<file path="src/rtl/pq_pkg.sv">
// ============================================================================
// pq_pkg : shared types for the priority-queue request front end
// Rev 1.0 : initial release
// ============================================================================
`default_nettype none

package pq_pkg;

  typedef enum logic [1:0] {
    OP_NONE    = 2'd0,
    OP_ENQUEUE = 2'd1,
    OP_DEQUEUE = 2'd2,
    OP_REPLACE = 2'd3
  } pq_op_t;

  typedef enum logic [1:0] {
    IDLE   = 2'd0,
    ISSUE  = 2'd1,
    SETTLE = 2'd2
  } pq_seq_state_t;

  // Counter width able to hold the value SETTLE_CYCLES itself.
  function automatic int settle_w(input int cycles);
    return $clog2(cycles + 1);
  endfunction

endpackage

`default_nettype wire

</file>
<file path="src/rtl/pq_sync_fifo.sv">
// ============================================================================
// pq_sync_fifo : registered show-ahead FIFO with full/empty/count
// Rev 1.0 : initial release
// ============================================================================
`default_nettype none

module pq_sync_fifo #(
  parameter int DATA_WIDTH = 16,
  parameter int DEPTH      = 4
) (
  input  logic                   CLK,
  input  logic                   RSTn,
  input  logic                   i_push,
  input  logic [DATA_WIDTH-1:0]  i_data,
  input  logic                   i_pop,
  output logic [DATA_WIDTH-1:0]  o_data,
  output logic                   o_full,
  output logic                   o_empty,
  output logic [$clog2(DEPTH):0] o_count
);

  localparam int                c_addr_w = $clog2(DEPTH);
  localparam logic [c_addr_w:0] c_depth  = (c_addr_w + 1)'(DEPTH);

  logic [DATA_WIDTH-1:0] r_mem [DEPTH];
  logic [c_addr_w-1:0]   r_wr_ptr;
  logic [c_addr_w-1:0]   r_rd_ptr;
  logic [c_addr_w:0]     r_count;
  logic                  w_do_push;
  logic                  w_do_pop;

  assign o_full    = (r_count == c_depth);
  assign o_empty   = (r_count == '0);
  assign o_count   = r_count;
  assign o_data    = r_mem[r_rd_ptr];
  assign w_do_push = i_push && !o_full;
  assign w_do_pop  = i_pop && !o_empty;

  always_ff @(posedge CLK or negedge RSTn) begin
    if (!RSTn) begin
      r_wr_ptr <= '0;
      r_rd_ptr <= '0;
      r_count  <= '0;
    end else begin
      if (w_do_push) r_wr_ptr <= r_wr_ptr + c_addr_w'(1);
      if (w_do_pop)  r_rd_ptr <= r_rd_ptr + c_addr_w'(1);
      case ({w_do_push, w_do_pop})
        2'b10:   r_count <= r_count + (c_addr_w + 1)'(1);
        2'b01:   r_count <= r_count - (c_addr_w + 1)'(1);
        default: r_count <= r_count;
      endcase
    end
  end

  always_ff @(posedge CLK) begin
    if (w_do_push) r_mem[r_wr_ptr] <= i_data;
  end

endmodule

`default_nettype wire

</file>
<file path="src/rtl/pq_request_sequencer.sv">
// ============================================================================
// pq_request_sequencer : buffers client requests and issues paced ops to the
//                        register-tree priority queue, fusing enq+deq into REPLACE
// Rev 1.0 : initial release
// ============================================================================
`default_nettype none

module pq_request_sequencer
  import pq_pkg::*;
#(
  parameter int DATA_WIDTH     = 16,
  parameter int ENQ_FIFO_DEPTH = 4,
  parameter int SETTLE_CYCLES  = 5
) (
  input  logic                  CLK,
  input  logic                  RSTn,
  input  logic                  i_enq_valid,
  input  logic [DATA_WIDTH-1:0] i_enq_data,
  output logic                  o_enq_ready,
  input  logic                  i_deq_valid,
  output logic                  o_deq_ready,
  output logic                  o_deq_valid,
  output logic [DATA_WIDTH-1:0] o_deq_data,
  input  logic                  i_deq_ready,
  output logic                  o_pq_wrt,
  output logic                  o_pq_read,
  output logic [DATA_WIDTH-1:0] o_pq_data,
  input  logic                  i_pq_full,
  input  logic                  i_pq_empty,
  input  logic [DATA_WIDTH-1:0] i_pq_data,
  output logic                  o_busy
);

  localparam int                  c_settle_w    = settle_w(SETTLE_CYCLES);
  localparam logic [c_settle_w-1:0] c_settle_load = c_settle_w'(SETTLE_CYCLES);

  pq_seq_state_t                 r_state;
  pq_seq_state_t                 w_next_state;
  pq_op_t                        r_op;
  pq_op_t                        w_sel_op;
  logic [c_settle_w-1:0]         r_settle_cnt;
  logic                          r_deq_pending;
  logic                          r_deq_valid;
  logic [DATA_WIDTH-1:0]         r_deq_data;

  logic [DATA_WIDTH-1:0]         w_fifo_head;
  logic                          w_fifo_full;
  logic                          w_fifo_empty;
  logic [$clog2(ENQ_FIFO_DEPTH):0] w_fifo_count;
  logic                          w_fifo_has_data;
  logic                          w_enq_fire;
  logic                          w_deq_fire;
  logic                          w_fifo_pop;

  pq_sync_fifo #(
    .DATA_WIDTH (DATA_WIDTH),
    .DEPTH      (ENQ_FIFO_DEPTH)
  ) u_enq_fifo (
    .CLK     (CLK),
    .RSTn    (RSTn),
    .i_push  (w_enq_fire),
    .i_data  (i_enq_data),
    .i_pop   (w_fifo_pop),
    .o_data  (w_fifo_head),
    .o_full  (w_fifo_full),
    .o_empty (w_fifo_empty),
    .o_count (w_fifo_count)
  );

  assign w_fifo_has_data = (w_fifo_count != '0);
  assign o_enq_ready     = !w_fifo_full;
  assign o_deq_ready     = !r_deq_pending && !r_deq_valid;
  assign w_enq_fire      = i_enq_valid && o_enq_ready;
  assign w_deq_fire      = i_deq_valid && o_deq_ready;
  assign w_fifo_pop      = o_pq_wrt && !w_fifo_empty;
  assign o_pq_data       = w_fifo_head;
  assign o_deq_valid     = r_deq_valid;
  assign o_deq_data      = r_deq_data;

  // Op choice looks only at registered state, so it is stable across IDLE.
  always_comb begin
    w_sel_op = OP_NONE;
    if (w_fifo_has_data && r_deq_pending && !i_pq_empty)
      w_sel_op = OP_REPLACE;
    else if (w_fifo_has_data && !i_pq_full)
      w_sel_op = OP_ENQUEUE;
    else if (r_deq_pending && !i_pq_empty && !w_fifo_has_data)
      w_sel_op = OP_DEQUEUE;
  end

  always_ff @(posedge CLK or negedge RSTn) begin
    if (!RSTn) r_state <= IDLE;
    else       r_state <= w_next_state;
  end

  always_comb begin
    w_next_state = r_state;
    case (r_state)
      IDLE:    if (w_sel_op != OP_NONE) w_next_state = ISSUE;
      ISSUE:   w_next_state = SETTLE;
      SETTLE:  if (r_settle_cnt <= c_settle_w'(1)) w_next_state = IDLE;
      default: w_next_state = IDLE;
    endcase
  end

  always_comb begin
    o_pq_wrt  = (r_state == ISSUE) && ((r_op == OP_ENQUEUE) || (r_op == OP_REPLACE));
    o_pq_read = (r_state == ISSUE) && ((r_op == OP_DEQUEUE) || (r_op == OP_REPLACE));
    o_busy    = (r_state != IDLE);
  end

  always_ff @(posedge CLK or negedge RSTn) begin
    if (!RSTn) begin
      r_op          <= OP_NONE;
      r_settle_cnt  <= '0;
      r_deq_pending <= 1'b0;
      r_deq_valid   <= 1'b0;
      r_deq_data    <= '0;
    end else begin
      if (r_state == IDLE) r_op <= w_sel_op;

      if (r_state == ISSUE)
        r_settle_cnt <= c_settle_load;
      else if ((r_state == SETTLE) && (r_settle_cnt != '0))
        r_settle_cnt <= r_settle_cnt - c_settle_w'(1);

      if (w_deq_fire)
        r_deq_pending <= 1'b1;
      else if (o_pq_read)
        r_deq_pending <= 1'b0;

      // The old root is still on i_pq_data during the issue cycle.
      if (o_pq_read) begin
        r_deq_valid <= 1'b1;
        r_deq_data  <= i_pq_data;
      end else if (r_deq_valid && i_deq_ready) begin
        r_deq_valid <= 1'b0;
      end
    end
  end

endmodule

`default_nettype wire

</file>
<file path="config.mk">
export PLATFORM = ihp-sg13g2
export DESIGN_NAME = pq_request_sequencer
export DESIGN_NICKNAME = d
export VERILOG_FILES = /design/src/rtl/pq_pkg.sv /design/src/rtl/pq_sync_fifo.sv /design/src/rtl/pq_request_sequencer.sv
export SDC_FILE = /design/constraint.sdc
export NUM_CORES = 1
export LEC_CHECK = 0
export ABC_AREA = 0
export BUFFER_PORTS_ARGS = -buffer_cell sg13g2_buf_2
export CORE_MARGIN = 20
export CORE_UTILIZATION = 42
export CTS_CLUSTER_SIZE = 5
export DETAILED_ROUTE_END_ITERATION = 8
export HOLD_SLACK_MARGIN = 0.05
export SYNTH_ARGS = -nofsm -noshare
export SYNTH_HDL_FRONTEND = slang
export SYNTH_SLANG_ARGS = --single-unit
</file>
<file path="constraint.sdc">
create_clock -name CLK -period 3 [get_ports CLK]
set_clock_uncertainty 0.2 [all_clocks]
set_input_delay 0.45 -clock CLK [delete_from_list [all_inputs] [get_ports CLK]]
set_output_delay 0.45 -clock CLK [all_outputs]
set_load 0.03 [all_outputs]
</file>
# After elaboration in Yosys (flattened, before gate mapping)
# Memory sizes are Yosys's and may differ from the RTL's.
# Index checks and enable logic that the tools add are counted.
# W data, S select, Z words.
dict set report word_totals {
  regBits 32
  word_cells 76
  mem_count 1
  input_bits 39
  out_inout_bits 38
  ram_bits 64
}
dict set report classes {
  eq_ne 10
  reduce_logical 35
  n_lt_le_gt_ge 1
  mux 15
  n_addsub 5
}
# name words width rd rd_ports_with_merged_regs write_ports line
set mem_list {}
lappend mem_list {u_enq_fifo.r_mem 4 16 1 0 1 pq_sync_fifo.sv:25} ;# logic [DATA_WIDTH-1:0] r_mem [DEPTH];
# cell count
set ops {}
lappend ops {{$logic_and A1 B1 Y1} 15}
lappend ops {{$reduce_bool A2 Y1} 6}
lappend ops {{$mux W2} 5}
lappend ops {{$eq A2 B2 Y1 const B} 4}
lappend ops {{$logic_not A1 Y1} 7}
lappend ops {{$eq A2 B1 Y1 const B} 3}
lappend ops {{$mux W1} 6}
lappend ops {{$mux W3} 2}
lappend ops {{$pmux W2 S3} 1}
lappend ops {{$pmux W3 S2} 1}
lappend ops {{$reduce_bool A3 Y1} 2}
lappend ops {{$sub A3 B1 Y3 const B} 2}
lappend ops {{$add A2 B1 Y2 const B} 2}
lappend ops {{$ne A2 B2 Y1 const B} 2}
lappend ops {{$add A3 B1 Y3 const B} 1}
lappend ops {{$eq A3 B3 Y1 const B} 1}
lappend ops {{$le A3 B1 Y1 const B} 1}
lappend ops {{$logic_not A3 Y1} 1}
lappend ops {{$logic_not A2 Y1} 1}
lappend ops {{$logic_or A1 B1 Y1} 2}
lappend ops {{$reduce_and A2 Y1} 1}

# Depth between registers and ports, before layout
# Gate-level depths: netlist of the first run.
dict set report logic_depth {
  depth_word 9
  depth_mapped 6
  ltp_nobuf 4
}

# Cells and area by module
# A second synthesis of the first run with hierarchy kept.
dict set report unflattened {
  hier_cells 285
  area_unflattened_um2 7812.8
}
# module area_each_um2 cells_each instances
set by_module_without_submodules {}
lappend by_module_without_submodules {pq_sync_fifo 5873.2 204 1}
lappend by_module_without_submodules {pq_request_sequencer 1939.6 81 1}

# Worst setup path after synthesis of the first run
# OpenSTA, ideal clock, no wires.
dict set report synth_path {
  kind {register to output}
  start {reg u_enq_fifo.r_rd_ptr[0]}
  end {out o_pq_data[10]}
  path_buffers 2
  t_arrival_ns 0.816
  setup_slack_ns 1.534
  t_required_ns 2.350
  path_stages_with_launch 4
  path_cell_list {dfrbpq_1 buf_4 buf_4 mux4_1}
}
dict set report synth_between {
  elab_chain_len 1
}
# element line
set synth_lines {}
lappend synth_lines {{from (decl)} pq_sync_fifo.sv:27} ;# logic [c_addr_w-1:0] r_rd_ptr;
lappend synth_lines {{from (signal assigned)} pq_sync_fifo.sv:46} ;# if (w_do_pop) r_rd_ptr <= r_rd_ptr + c_addr_w'(1);
lappend synth_lines {{$mem_v2 Z4 W16} -}
lappend synth_lines {{to (decl)} pq_request_sequencer.sv:27} ;# output logic [DATA_WIDTH-1:0] o_pq_data,
# No other way between the ends.

# Final worst setup path of the first run
dict set report layout_path {
  start {reg u_enq_fifo.r_rd_ptr[0]}
  end {out o_pq_data[15]}
}
# The elaborated chain is that of the path after synthesis.

==> results.tsv, run 1 <==
stage	metric	value	unit
floorplanning	Die Y-Extent	176	um
placed_design	input/output buffers	76	
sta	Rel. slew slack	0.814	
floorplanning	Initial Utilization	0.433	
run	max cap viols	0	
floorplanning	floorplan row count	35	
sta	crit path time final	2150	ps
drt	via count	2460	
sta	final worst slack	852	ps
critical_path	CP delay by family, top	buffers and inverters	
clock_tree	Inserted Clock Buffers	17	
logic_synthesis	Synth Flop Type	dfrbpq_1	
sta	max-fanout violation count	1	
clock_tree	H-tree Lvls	4	
global_route	first-pass GRT wire length	19500	um
sta	unrepaired setup endpoints after global routing	no	
critical_path	Worst Path Buf+Inv	2	
drt	routed length on Metal4	180	um
floorplanning	core area	0.0179	mm^2
drt	final wirelength	12500	um
global_route	vias in the first global route	2797	
finish	Synth-to-Final Area Change	18.3	%
floorplanning	tap cells	0	
clock_tree	cell at the root of the clock tree	buf_4	
critical_path	Critical Path Sink Type	output pin	
critical_path	crit path max fanout	8	
critical_path	crit path launch type	flop	
critical_path	CP max-delay cell	buf_1	
clock_tree	cts repair resizes	0	
drt	drt via density	5.54	
clock_tree	clk buf depth	2	
finish	FILL cells	962	
logic_synthesis	Ys Warns	1	
global_route	GRT Util Overall	0.0573	
critical_path	crit path cell chain	buf_1 > mux4_1 > buf_2	
sta	TNS Setup	0	ps
critical_path	CP arrival	1500	ps
finish	nets@finish	485	
floorplanning	die area	0.0310	mm^2
floorplanning	I/O pin cnt	77	
critical_path	Worst EP required	2350	ps
drt	DR WL Metal3	5450	um
critical_path	Setup CP Type	reg2out	
logic_synthesis	Synth area leaders	dfrbpq_1 (61%), mux2_1 (18%), mux4_1 (7.9%), mux2_2 (1.3%), buf_16 (1.2%)	
finish	share of layout cells above drive strength 1	0.234	
logic_synthesis	Synth cell types	34	
logic_synthesis	area leader, netlist	dfrbpq_1	
clock_tree	Clock Latency Late Sink	330	ps
finish	ANT cells	0	
critical_path	Worst path max stage delay	410	ps
min_path	Hold Crit Class	reg2reg	
sta	Fmax	465	MHz
logic_synthesis	fraction of the yosys area taken by sequential cells	0.606	
pwr	power per cell area	572	mW/mm^2
floorplanning	DIE WIDTH	176	um
pwr	leakage dissipation	607	nW
sta	final count of negative-setup-slack endpoints	0	
logic_synthesis	Avg Synthesized Cell Area	27.5	um^2
sta	Slew @ Worst Pin	466	ps
placed_design	dpl hpwl	9540	um
pwr	VDD IR max	3.39	mV
logic_synthesis	register bit count reported by yosys	96	
critical_path	Worst R2R Setup Slack	1360	ps
clock_tree	CTS tree	built	
sta	Max Transition Viols Final	0	
placed_design	Placer Congestion	0.525	
sta	Final Hold Fails	0	
logic_synthesis	area share of the largest cell type after synthesis	0.606	
drt	DRC	0	
drt	WL/cell	28.2	um
drt	Pre-antenna DRT Iters	4	
sta	Hold WS	86.6	ps
drt	Routed Antenna Nets	0	
global_route	largest net degree at the start of global routing	17	
drt	initial DRC count	102	
drt	Metal2 wire length	6880	um
clock_tree	clock-pin transition on the worst setup and hold timing paths	40	ps
run_status	failing checks	fanout limit	
logic_synthesis	Syn Std Cell Area	0.00776	mm^2
placed_design	Setup WS pre-CTS	1170	ps
clock_tree	setup bufs post-CTS	0	
sta	Tcrit/Tclk final	0.716	
global_route	Overflow after GRT	0	
clock_tree	Clock Sinks	96	
logic_synthesis	Mapped Cells	282	
run_status	status	complete, but fails checks	
global_route	initial antenna violation count	0	
[flip-flops by register name (all words and copies together), names as in the netlist]
name / count
o_deq_data: 16
o_deq_valid: 1
r_deq_pending: 1
r_op: 2
r_settle_cnt: 3
r_state: 2
u_enq_fifo.o_count: 3
u_enq_fifo.r_mem: 64
u_enq_fifo.r_rd_ptr: 2
u_enq_fifo.r_wr_ptr: 2
[synth_stat cells (all sizes together), types with 3 or more instances]
library cell / n
mux4: 16
mux2: 82
o21ai: 7
nand3: 3
and2: 3
nor2: 10
inv: 10
nand2: 8
dfrbpq: 96
a22oi: 3
buf: 15
a21oi: 7
or2: 3
nor2b: 4
[cell type report]
| class | instances | area, um^2 | area share |
|---|---|---|---|
| repair buffers | 97 | 851 | 0.0927 |
| tie cells | 64 | 464 | 0.0506 |
| multi-input cells | 160 | 2710 | 0.296 |
| inverters | 10 | 54.4 | 0.00593 |
| flip-flops and latches | 96 | 4700 | 0.512 |
| clock buffers | 17 | 392 | 0.0427 |
[worst min-delay path: cells and delay by family (launching register included)]
kind,cells,cell delay (ps)
flops,1,180
simple gates,1,30
compound gates,1,40
[worst paths after layout]
| check | startpoint | end | cells past startpoint |
|---|---|---|---|
| worst max-delay path | u_enq_fifo.r_rd_ptr[0]$_DFFE_PN0P_ | o_pq_data[15] | 3 |
| worst min-delay path | r_op[1]$_DFFE_PN0P_ | r_op[1]$_DFFE_PN0P_ | 2 |
| worst max register to register | u_enq_fifo.o_count[1]$_DFFE_PN0P_ | u_enq_fifo.r_mem[0][11]$_DFFE_PP_ | 6 |
| worst min register to register | r_op[1]$_DFFE_PN0P_ | r_op[1]$_DFFE_PN0P_ | 2 |
| max in group asynchronous | RSTn | u_enq_fifo.o_count[2]$_DFFE_PN0P_ | 2 |
| min in group asynchronous | RSTn | o_deq_data[5]$_DFFE_PN0P_ | 1 |
[routing by layer]
layer / global-route usage / vias to the layer above / part of all wire
Metal5: 0 / - / 0
Metal4: 0 / 0 / 0.014
Metal3: 0.0913 / 25 / 0.44
Metal2: 0.144 / 1064 / 0.55
Metal1: - / 1371 / -
[what timing repair did]
item	in CTS	in global routing
hold buffers	1	0
hold endpoints to repair	1	0
setup endpoints to repair	0	0
[per-stage QoR]
stage	total power, mW	cell area, um^2	utilization	std cells
2_1_floorplan	4.15	8220	-	345
3_3_place_gp	4.56	8770	0.490	426
3_5_place_dp	4.60	8770	0.490	426
4_1_cts	5.32	9180	0.512	444
5_1_grt	5.51	9180	0.512	444
6_report	5.25	9180	0.512	444
[power breakdown]
group | total, mW | switching [mW] | internal (mW)
combinational | 1.68 | 0.775 | 0.901
clock | 0.708 | 0.305 | 0.402
sequential | 2.87 | 0.258 | 2.61
[cell usage in the layout (no fill, tap or decap)]
| master | instances |
|---|---|
| a21o_1 | 2 |
| a21oi_1 | 6 |
| a21oi_2 | 1 |
| a221oi_1 | 1 |
| a22oi_1 | 3 |
| and2_1 | 3 |
| and3_1 | 1 |
| buf_1 | 20 |
| buf_2 | 76 |
| buf_4 | 1 |
| buf_8 | 16 |
| dfrbpq_1 | 96 |
| dlygate4sd3_1 | 1 |
| inv_1 | 10 |
| mux2_1 | 77 |
| mux2_2 | 5 |
| mux4_1 | 16 |
| nand2_1 | 5 |
| nand2_2 | 3 |
| nand2b_1 | 1 |
| nand3_1 | 3 |
| nand3b_1 | 1 |
| nand4_1 | 1 |
| nor2_1 | 9 |
| nor2_2 | 1 |
| nor2b_1 | 3 |
| nor2b_2 | 1 |
| nor3_1 | 2 |
| o21ai_1 | 7 |
| or2_1 | 3 |
| or3_1 | 1 |
| tiehi | 64 |
| xnor2_1 | 2 |
| xor2_1 | 2 |
[cells by family (layout without fill, tap and decap cells)]
| group | after synthesis | count (layout) | share of synthesized area |
|---|---|---|---|
| DFF | 96 | 96 | 0.606 |
| and+or+nand+nor | 38 | 38 | 0.0442 |
| muxes | 98 | 98 | 0.271 |
| buffers and inverters | 25 | 124 | 0.0435 |
| xor gates and xnor gates | 4 | 4 | 0.00748 |
| other | 1 | 64 | 0.000935 |
| AOI/OAI and AO/OA | 20 | 20 | 0.0264 |
Note: power is estimated with default switching activity, not from simulation.
==> run 2: changes to the inputs <==
- ABC_AREA: 0 -> 1
- clock period: 3 -> 2.25 ns (I/O delays scaled with it)
==> run 2 against run 1 <==
  * The flow still finishes with violations (fanout limit)
  * Via count is 41% higher
  * Worst setup slack got worse by 530 ps
  * Sequential share of layout area shrank 3.4 points
  * Global-route usage up 0.67 points
  * Clock-buffer cell count stayed put
  * First-iteration DRC count up 44%
  * Routed wire length grew 15%
  * Largest power group unchanged
==> results.tsv, run 2 <==
stage	metric	value	unit
placed_design	dpl hpwl	11100	um
clock_tree	Clock Latency Late Sink	330	ps
placed_design	Placer Congestion	0.529	
pwr	Pint	4.77	mW
sta	max-fanout violation count	1	
floorplanning	floorplan row count	35	
global_route	largest net degree at the start of global routing	17	
global_route	initial antenna violation count	0	
critical_path	Worst path max stage delay	200	ps
placed_design	placed instance area	0.00893	mm^2
logic_synthesis	most common cell in the netlist	nand2_1	
floorplanning	Die Y-Extent	176	um
sta	Fmax	518	MHz
sta	final count of negative-setup-slack endpoints	0	
logic_synthesis	Avg Synthesized Cell Area	17.5	um^2
drt	WL/cell	22.3	um
pwr	Sw Pwr	2.05	mW
floorplanning	die area	0.0309	mm^2
critical_path	CP max-delay cell	buf_1	
logic_synthesis	Synth cell types	21	
drt	Pre-antenna DRT Iters	4	
logic_synthesis	Synth top cells by count	nand2_1 (112), dfrbpq_1 (96), o21ai_1 (73)	
run_status	failing checks	fanout limit	
critical_path	Critical Path Sink Type	output pin	
logic_synthesis	Syn Std Cell Area	0.00775	mm^2
sta	Max Transition Viols Final	0	
pwr	VDD IR max	15.2	mV
critical_path	crit path cell chain	buf_1 > buf_1 > buf_1 > a21oi_1 > a22oi_1 > buf_2	
critical_path	crit path launch type	flop	
floorplanning	I/O pin cnt	77	
finish	max FFs per register	64	
global_route	Overflow after GRT	0	
critical_path	Setup CP Type	reg2out	
run	max cap viols	0	
global_route	first-pass GRT wire length	22700	um
logic_synthesis	Ys Warns	1	
sta	crit path time final	1930	ps
drt	DRC	0	
clock_tree	cell at the root of the clock tree	buf_4	
finish	cell area after layout	0.00983	mm^2
min_path	Hold Crit Class	in2reg	
drt	DR WL Metal3	6480	um
placed_design	Setup WS pre-CTS	610	ps
drt	drt via density	5.37	
finish	Synth-to-Final Area Change	26.8	%
drt	Metal2 wire length	7720	um
critical_path	Worst Path Buf+Inv	4	
global_route	GRT Util Overall	0.0640	
clock_tree	Clock Sinks	96	
clock_tree	setup bufs post-CTS	0	
finish	nets@finish	685	
finish	commonest non-fill, non-tap cell in the layout	nand2_1	
pwr	combinational share of power	0.318	
sta	TNS Setup	0	ps
sta	Rel. slew slack	0.876	
finish	share of layout cells above drive strength 1	0.158	
clock_tree	cts repair resizes	0	
floorplanning	tap cells	0	
critical_path	CP dominant cell by count	buf_1	
drt	Routed Antenna Nets	0	
logic_synthesis	Synth Flop Type	dfrbpq_1	
pwr	leakage dissipation	562	nW
sta	Tcrit/Tclk final	0.857	
finish	most frequent cells in the layout	nand2_1 (112), dfrbpq_1 (96), buf_2 (79)	
finish	ANT cells	0	
logic_synthesis	Synth area leaders	dfrbpq_1 (61%), nand2_1 (10%), o21ai_1 (8.5%), a21oi_1 (4.7%), mux2_1 (3.7%)	
clock_tree	H-tree Lvls	4	
clock_tree	CTS Hold Bufs	29	
sta	Slew @ Worst Pin	312	ps
clock_tree	clk buf depth	2	
pwr	power per cell area	694	mW/mm^2
drt	initial DRC count	147	
logic_synthesis	register bit count reported by yosys	96	
critical_path	crit path max fanout	8	
floorplanning	core area	0.0179	mm^2
pwr	Clk network pwr share	0.137	
logic_synthesis	Mapped Cells	442	
pwr	part of the power in registers	0.545	
global_route	vias in the first global route	3612	
drt	final wirelength	14300	um
run_status	status	complete, but fails checks	
critical_path	Worst EP required	1710	ps
critical_path	CP arrival	1390	ps
pwr	sw frac	0.300	
logic_synthesis	area leader, netlist	dfrbpq_1	
finish	Util after Layout	0.549	
drt	routed length on Metal4	126	um
sta	final worst slack	321	ps
critical_path	CP delay by family, top	buffers and inverters	
floorplanning	DIE WIDTH	176	um
floorplanning	Initial Utilization	0.433	
logic_synthesis	fraction of the yosys area taken by sequential cells	0.607	
sta	unrepaired setup endpoints after global routing	no	
clock_tree	Inserted Clock Buffers	17	
drt	via count	3459	
placed_design	input/output buffers	76	
finish	Most flops, register	u_enq_fifo.r_mem	
clock_tree	CTS tree	built	
sta	Final Hold Fails	0	
logic_synthesis	area share of the largest cell type after synthesis	0.607	
clock_tree	clock-pin transition on the worst setup and hold timing paths	40	ps
-- run 2: cell count changes in the layout (fill, tap and decap cells not counted), sizes merged, moves of 16 or more --
cell / change
inv: +24
dlygate4sd3: +30
nand2: +108
mux2: -66
mux4: -16
a21oi: +33
o21ai: +66
buf: +21
-- run 2: kinds of logic after synthesis --
family | after synthesis | synth area share
buffers and inverters | 60 | 0.0590
and+or+nand+nor | 134 | 0.130
DFF | 96 | 0.607
AOI/OAI and AO/OA | 129 | 0.155
other | 1 | 0.000936
xor gates and xnor gates | 6 | 0.0112
muxes | 16 | 0.0374
-- run 2: final timing paths --
path	end	start	depth (start not counted)	slack [ps]
min in group asynchronous	r_settle_cnt[1]$_DFFE_PN0P_	RSTn	2	350
max in group asynchronous	o_deq_data[3]$_DFFE_PN0P_	RSTn	4	980
hold reg to reg	u_enq_fifo.r_mem[2][9]$_DFFE_PP_	u_enq_fifo.r_mem[2][9]$_DFFE_PP_	2	90
hold / removal	u_enq_fifo.r_mem[0][5]$_DFFE_PP_	i_enq_data[5]	3	60
setup reg to reg	u_enq_fifo.r_mem[2][5]$_DFFE_PP_	u_enq_fifo.o_count[0]$_DFFE_PN0P_	7	690
setup / recovery	o_pq_data[7]	u_enq_fifo.r_rd_ptr[0]$_DFFE_PN0P_	6	320
-- run 2: cell type report --
cell class              count  area (um^2)
clock buffers              17          392
inverters                  34          185
multi-input cells         285         2590
flip-flops and latches     96         4700
repair buffers            148         1500
tie cells                  64          464
fillers                   992         8080
-- run 2: worst register-to-register path: stages, from the launching register on --
cell,delay (ps)
dfrbpq_1,230
nor2_2,90
a21oi_1,150
nand3_1,210
buf_1,180
buf_1,140
buf_1,130
o21ai_1,100
-- run 2: power groups by stage --
| stage | clock, mW | sequential [mW] | combinational (mW) |
|---|---|---|---|
| 2_1_floorplan | 0 | 3.78 | 1.40 |
| 3_3_place_gp | 0 | 3.72 | 2.11 |
| 3_5_place_dp | 0 | 3.74 | 2.15 |
| 4_1_cts | 0.963 | 3.72 | 2.20 |
| 5_1_grt | 1.02 | 3.77 | 2.42 |
| 6_report | 0.935 | 3.71 | 2.17 |
-- run 2: through the flow --
stage	std cells	power (mW)	hold WS [ps]
after floorplan	505	5.18	60.4
after global placement	596	5.83	72.1
after detailed placement	596	5.89	80.1
after CTS	642	6.88	50.5
after global routing	644	7.21	53.1
final	644	6.82	56.0
-- run 2: layer usage --
layer   global-route usage  share of wire
Metal4                   0         0.0088
Metal2               0.156           0.54
Metal3               0.106           0.45
Metal5                   0       0.000070
==> run 3: changes to the inputs <==
- CTS_BUF_LIST: unset -> sg13g2_buf_4
==> run 3 against run 2 <==
  * The flow still finishes with violations (fanout limit)
  * Register-to-register slack about the same
  * Sequential power about the same
  * Flip-flop and latch count did not move
  * Via count fell by 2.2%
  * Routed wire length shrank 0.32%
  * Critical path type unchanged
  * Critical endpoint unchanged
  * Largest power group unchanged
==> results.tsv, run 3 (synthesized netlist as in run 2, its figures left out) <==
stage	metric	value	unit
pwr	combinational share of power	0.332	
pwr	part of the power in registers	0.571	
placed_design	Setup WS pre-CTS	610	ps
min_path	Hold Path Sink	u_enq_fifo.r_wr_ptr[0]$_DFFE_PN0P_	
finish	commonest non-fill, non-tap cell in the layout	nand2_1	
sta	max-fanout violation count	1	
finish	ANT cells	0	
critical_path	r2r endpoint	u_enq_fifo.r_mem[2][5]$_DFFE_PP_	
sta	Fmax	529	MHz
run_status	failing checks	fanout limit	
floorplanning	DIE WIDTH	176	um
critical_path	reg-to-reg critical path startpoint	u_enq_fifo.o_count[0]$_DFFE_PN0P_	
pwr	Sw Pwr	1.99	mW
placed_design	input/output buffers	76	
finish	Most flops, register	u_enq_fifo.r_mem	
pwr	leakage dissipation	573	nW
global_route	first-pass GRT wire length	22400	um
drt	WL/cell	22.6	um
drt	DRC	0	
finish	most frequent cells in the layout	nand2_1 (112), dfrbpq_1 (96), buf_2 (79)	
floorplanning	die area	0.0309	mm^2
finish	share of layout cells above drive strength 1	0.161	
finish	Synth-to-Final Area Change	22.4	%
run	max cap viols	0	
critical_path	Worst EP required	1710	ps
finish	Sequential Area	0.00470	mm^2
drt	Routed Antenna Nets	0	
sta	TNS Setup	0	ps
pwr	power per cell area	684	mW/mm^2
drt	Pre-antenna DRT Iters	4	
finish	nets@finish	673	
run_status	status	complete, but fails checks	
clock_tree	cts repair resizes	0	
clock_tree	clock-pin transition on the worst setup and hold timing paths	50	ps
global_route	Overflow after GRT	0	
sta	Rel. slew slack	0.880	
finish	Util after Layout	0.530	
global_route	initial antenna violation count	0	
sta	final worst slack	361	ps
placed_design	dpl hpwl	11100	um
floorplanning	floorplan row count	35	
clock_tree	cell at the root of the clock tree	buf_4	
sta	crit path time final	1890	ps
finish	max FFs per register	64	
critical_path	CP arrival	1350	ps
clock_tree	CTS tree	built	
min_path	hold_sp	i_enq_valid	
global_route	GRT Util Overall	0.0635	
drt	initial DRC count	146	
pwr	Clk network pwr share	0.097	
pwr	VDD IR max	14.9	mV
global_route	largest net degree at the start of global routing	17	
placed_design	Placer Congestion	0.529	
sta	Final Hold Fails	0	
critical_path	R2R depth	7	
global_route	vias in the first global route	3565	
sta	Slew @ Worst Pin	301	ps
finish	Multi-input gate area	0.00259	mm^2
sta	unrepaired setup endpoints after global routing	no	
sta	final count of negative-setup-slack endpoints	0	
critical_path	Setup CP Type	reg2out	
critical_path	Critical Path Sink Type	output pin	
finish	FILL cells	1019	
clock_tree	clk buf depth	2	
drt	final wirelength	14300	um
drt	drt via density	5.35	
critical_path	crit path launch type	flop	
floorplanning	I/O pin cnt	77	
floorplanning	core area	0.0179	mm^2
clock_tree	Clock Latency Late Sink	290	ps
clock_tree	H-tree Lvls	4	
floorplanning	Initial Utilization	0.433	
sta	Max Transition Viols Final	0	
min_path	Hold Path Depth	3	
critical_path	Worst R2R Setup Slack	700	ps
critical_path	crit path max fanout	8	
clock_tree	Inserted Clock Buffers	17	
floorplanning	tap cells	0	
floorplanning	Die Y-Extent	176	um
pwr	Pint	4.50	mW
clock_tree	Clock Sinks	96	
pwr	sw frac	0.307	
min_path	Hold Crit Class	in2reg	
drt	via count	3382	
sta	Tcrit/Tclk final	0.839	
-- run 3: cell type report --
type                            instances  area share
Inverter                               34      0.0195
Tie cell                               64      0.0489
Sequential cell                        96       0.496
Multi-Input combinational cell        285       0.273
Timing Repair Buffer                  136       0.137
Clock buffer                           17      0.0260
-- run 3: power by group through the flow --
| stage | Clock (mW) | Combinational [mW] | Sequential [mW] |
|---|---|---|---|
| after global placement | 0 | 2.11 | 3.72 |
| after global routing | 0.706 | 2.40 | 3.76 |
| after CTS | 0.651 | 2.19 | 3.71 |
| after floorplan | 0 | 1.40 | 3.78 |
| final | 0.627 | 2.16 | 3.70 |
| after detailed placement | 0 | 2.15 | 3.74 |
-- run 3: metal layers --
layer | global-route usage | vias to the layer above | wire length [um]
Metal4 | 0 | 0 | 181
Metal5 | 0 | - | 0
Metal2 | 0.154 | 1486 | 7610
Metal1 | - | 1858 | -
Metal3 | 0.106 | 38 | 6500
-- run 3: how the worst max path moves through the flow --
stage	from	endpoint	slack, ps	cells past startpoint
floorplan	u_enq_fifo.r_rd_ptr[0]$_DFFE_PN0P_	o_pq_data[10]	910	5
global placement	i_enq_valid	u_enq_fifo.r_mem[2][5]$_DFFE_PP_	630	8
detailed placement	i_enq_valid	u_enq_fifo.r_mem[2][5]$_DFFE_PP_	610	8
CTS	u_enq_fifo.r_rd_ptr[0]$_DFFE_PN0P_	o_pq_data[7]	350	6
global route	u_enq_fifo.r_rd_ptr[0]$_DFFE_PN0P_	o_pq_data[7]	210	6
finish	u_enq_fifo.r_rd_ptr[0]$_DFFE_PN0P_	o_pq_data[7]	360	6
-- run 3: worst max-delay path: stages (launching register included) --
cell	delay, ps
dfrbpq_1	190
buf_1	150
buf_1	180
buf_1	200
a21oi_1	120
a22oi_1	100
buf_2	130
-- run 3: through the flow --
step / std cells / instance area (um^2) / hold WS, ps / power, mW
floorplan: 505 / 8210 / 60.4 / 5.18
global placement: 596 / 8930 / 72.1 / 5.83
detailed placement: 596 / 8930 / 80.1 / 5.89
CTS: 632 / 9490 / 58.1 / 6.55
global route: 632 / 9490 / 52.7 / 6.87
finish: 632 / 9490 / 71.0 / 6.49
-- run 3: timing repair --
| item | 4_1_cts | 5_1_grt |
|---|---|---|
| hold buffers | 19 | 0 |
| endpoints found under the hold margin | 20 | 0 |
| setup buffers | 0 | 0 |
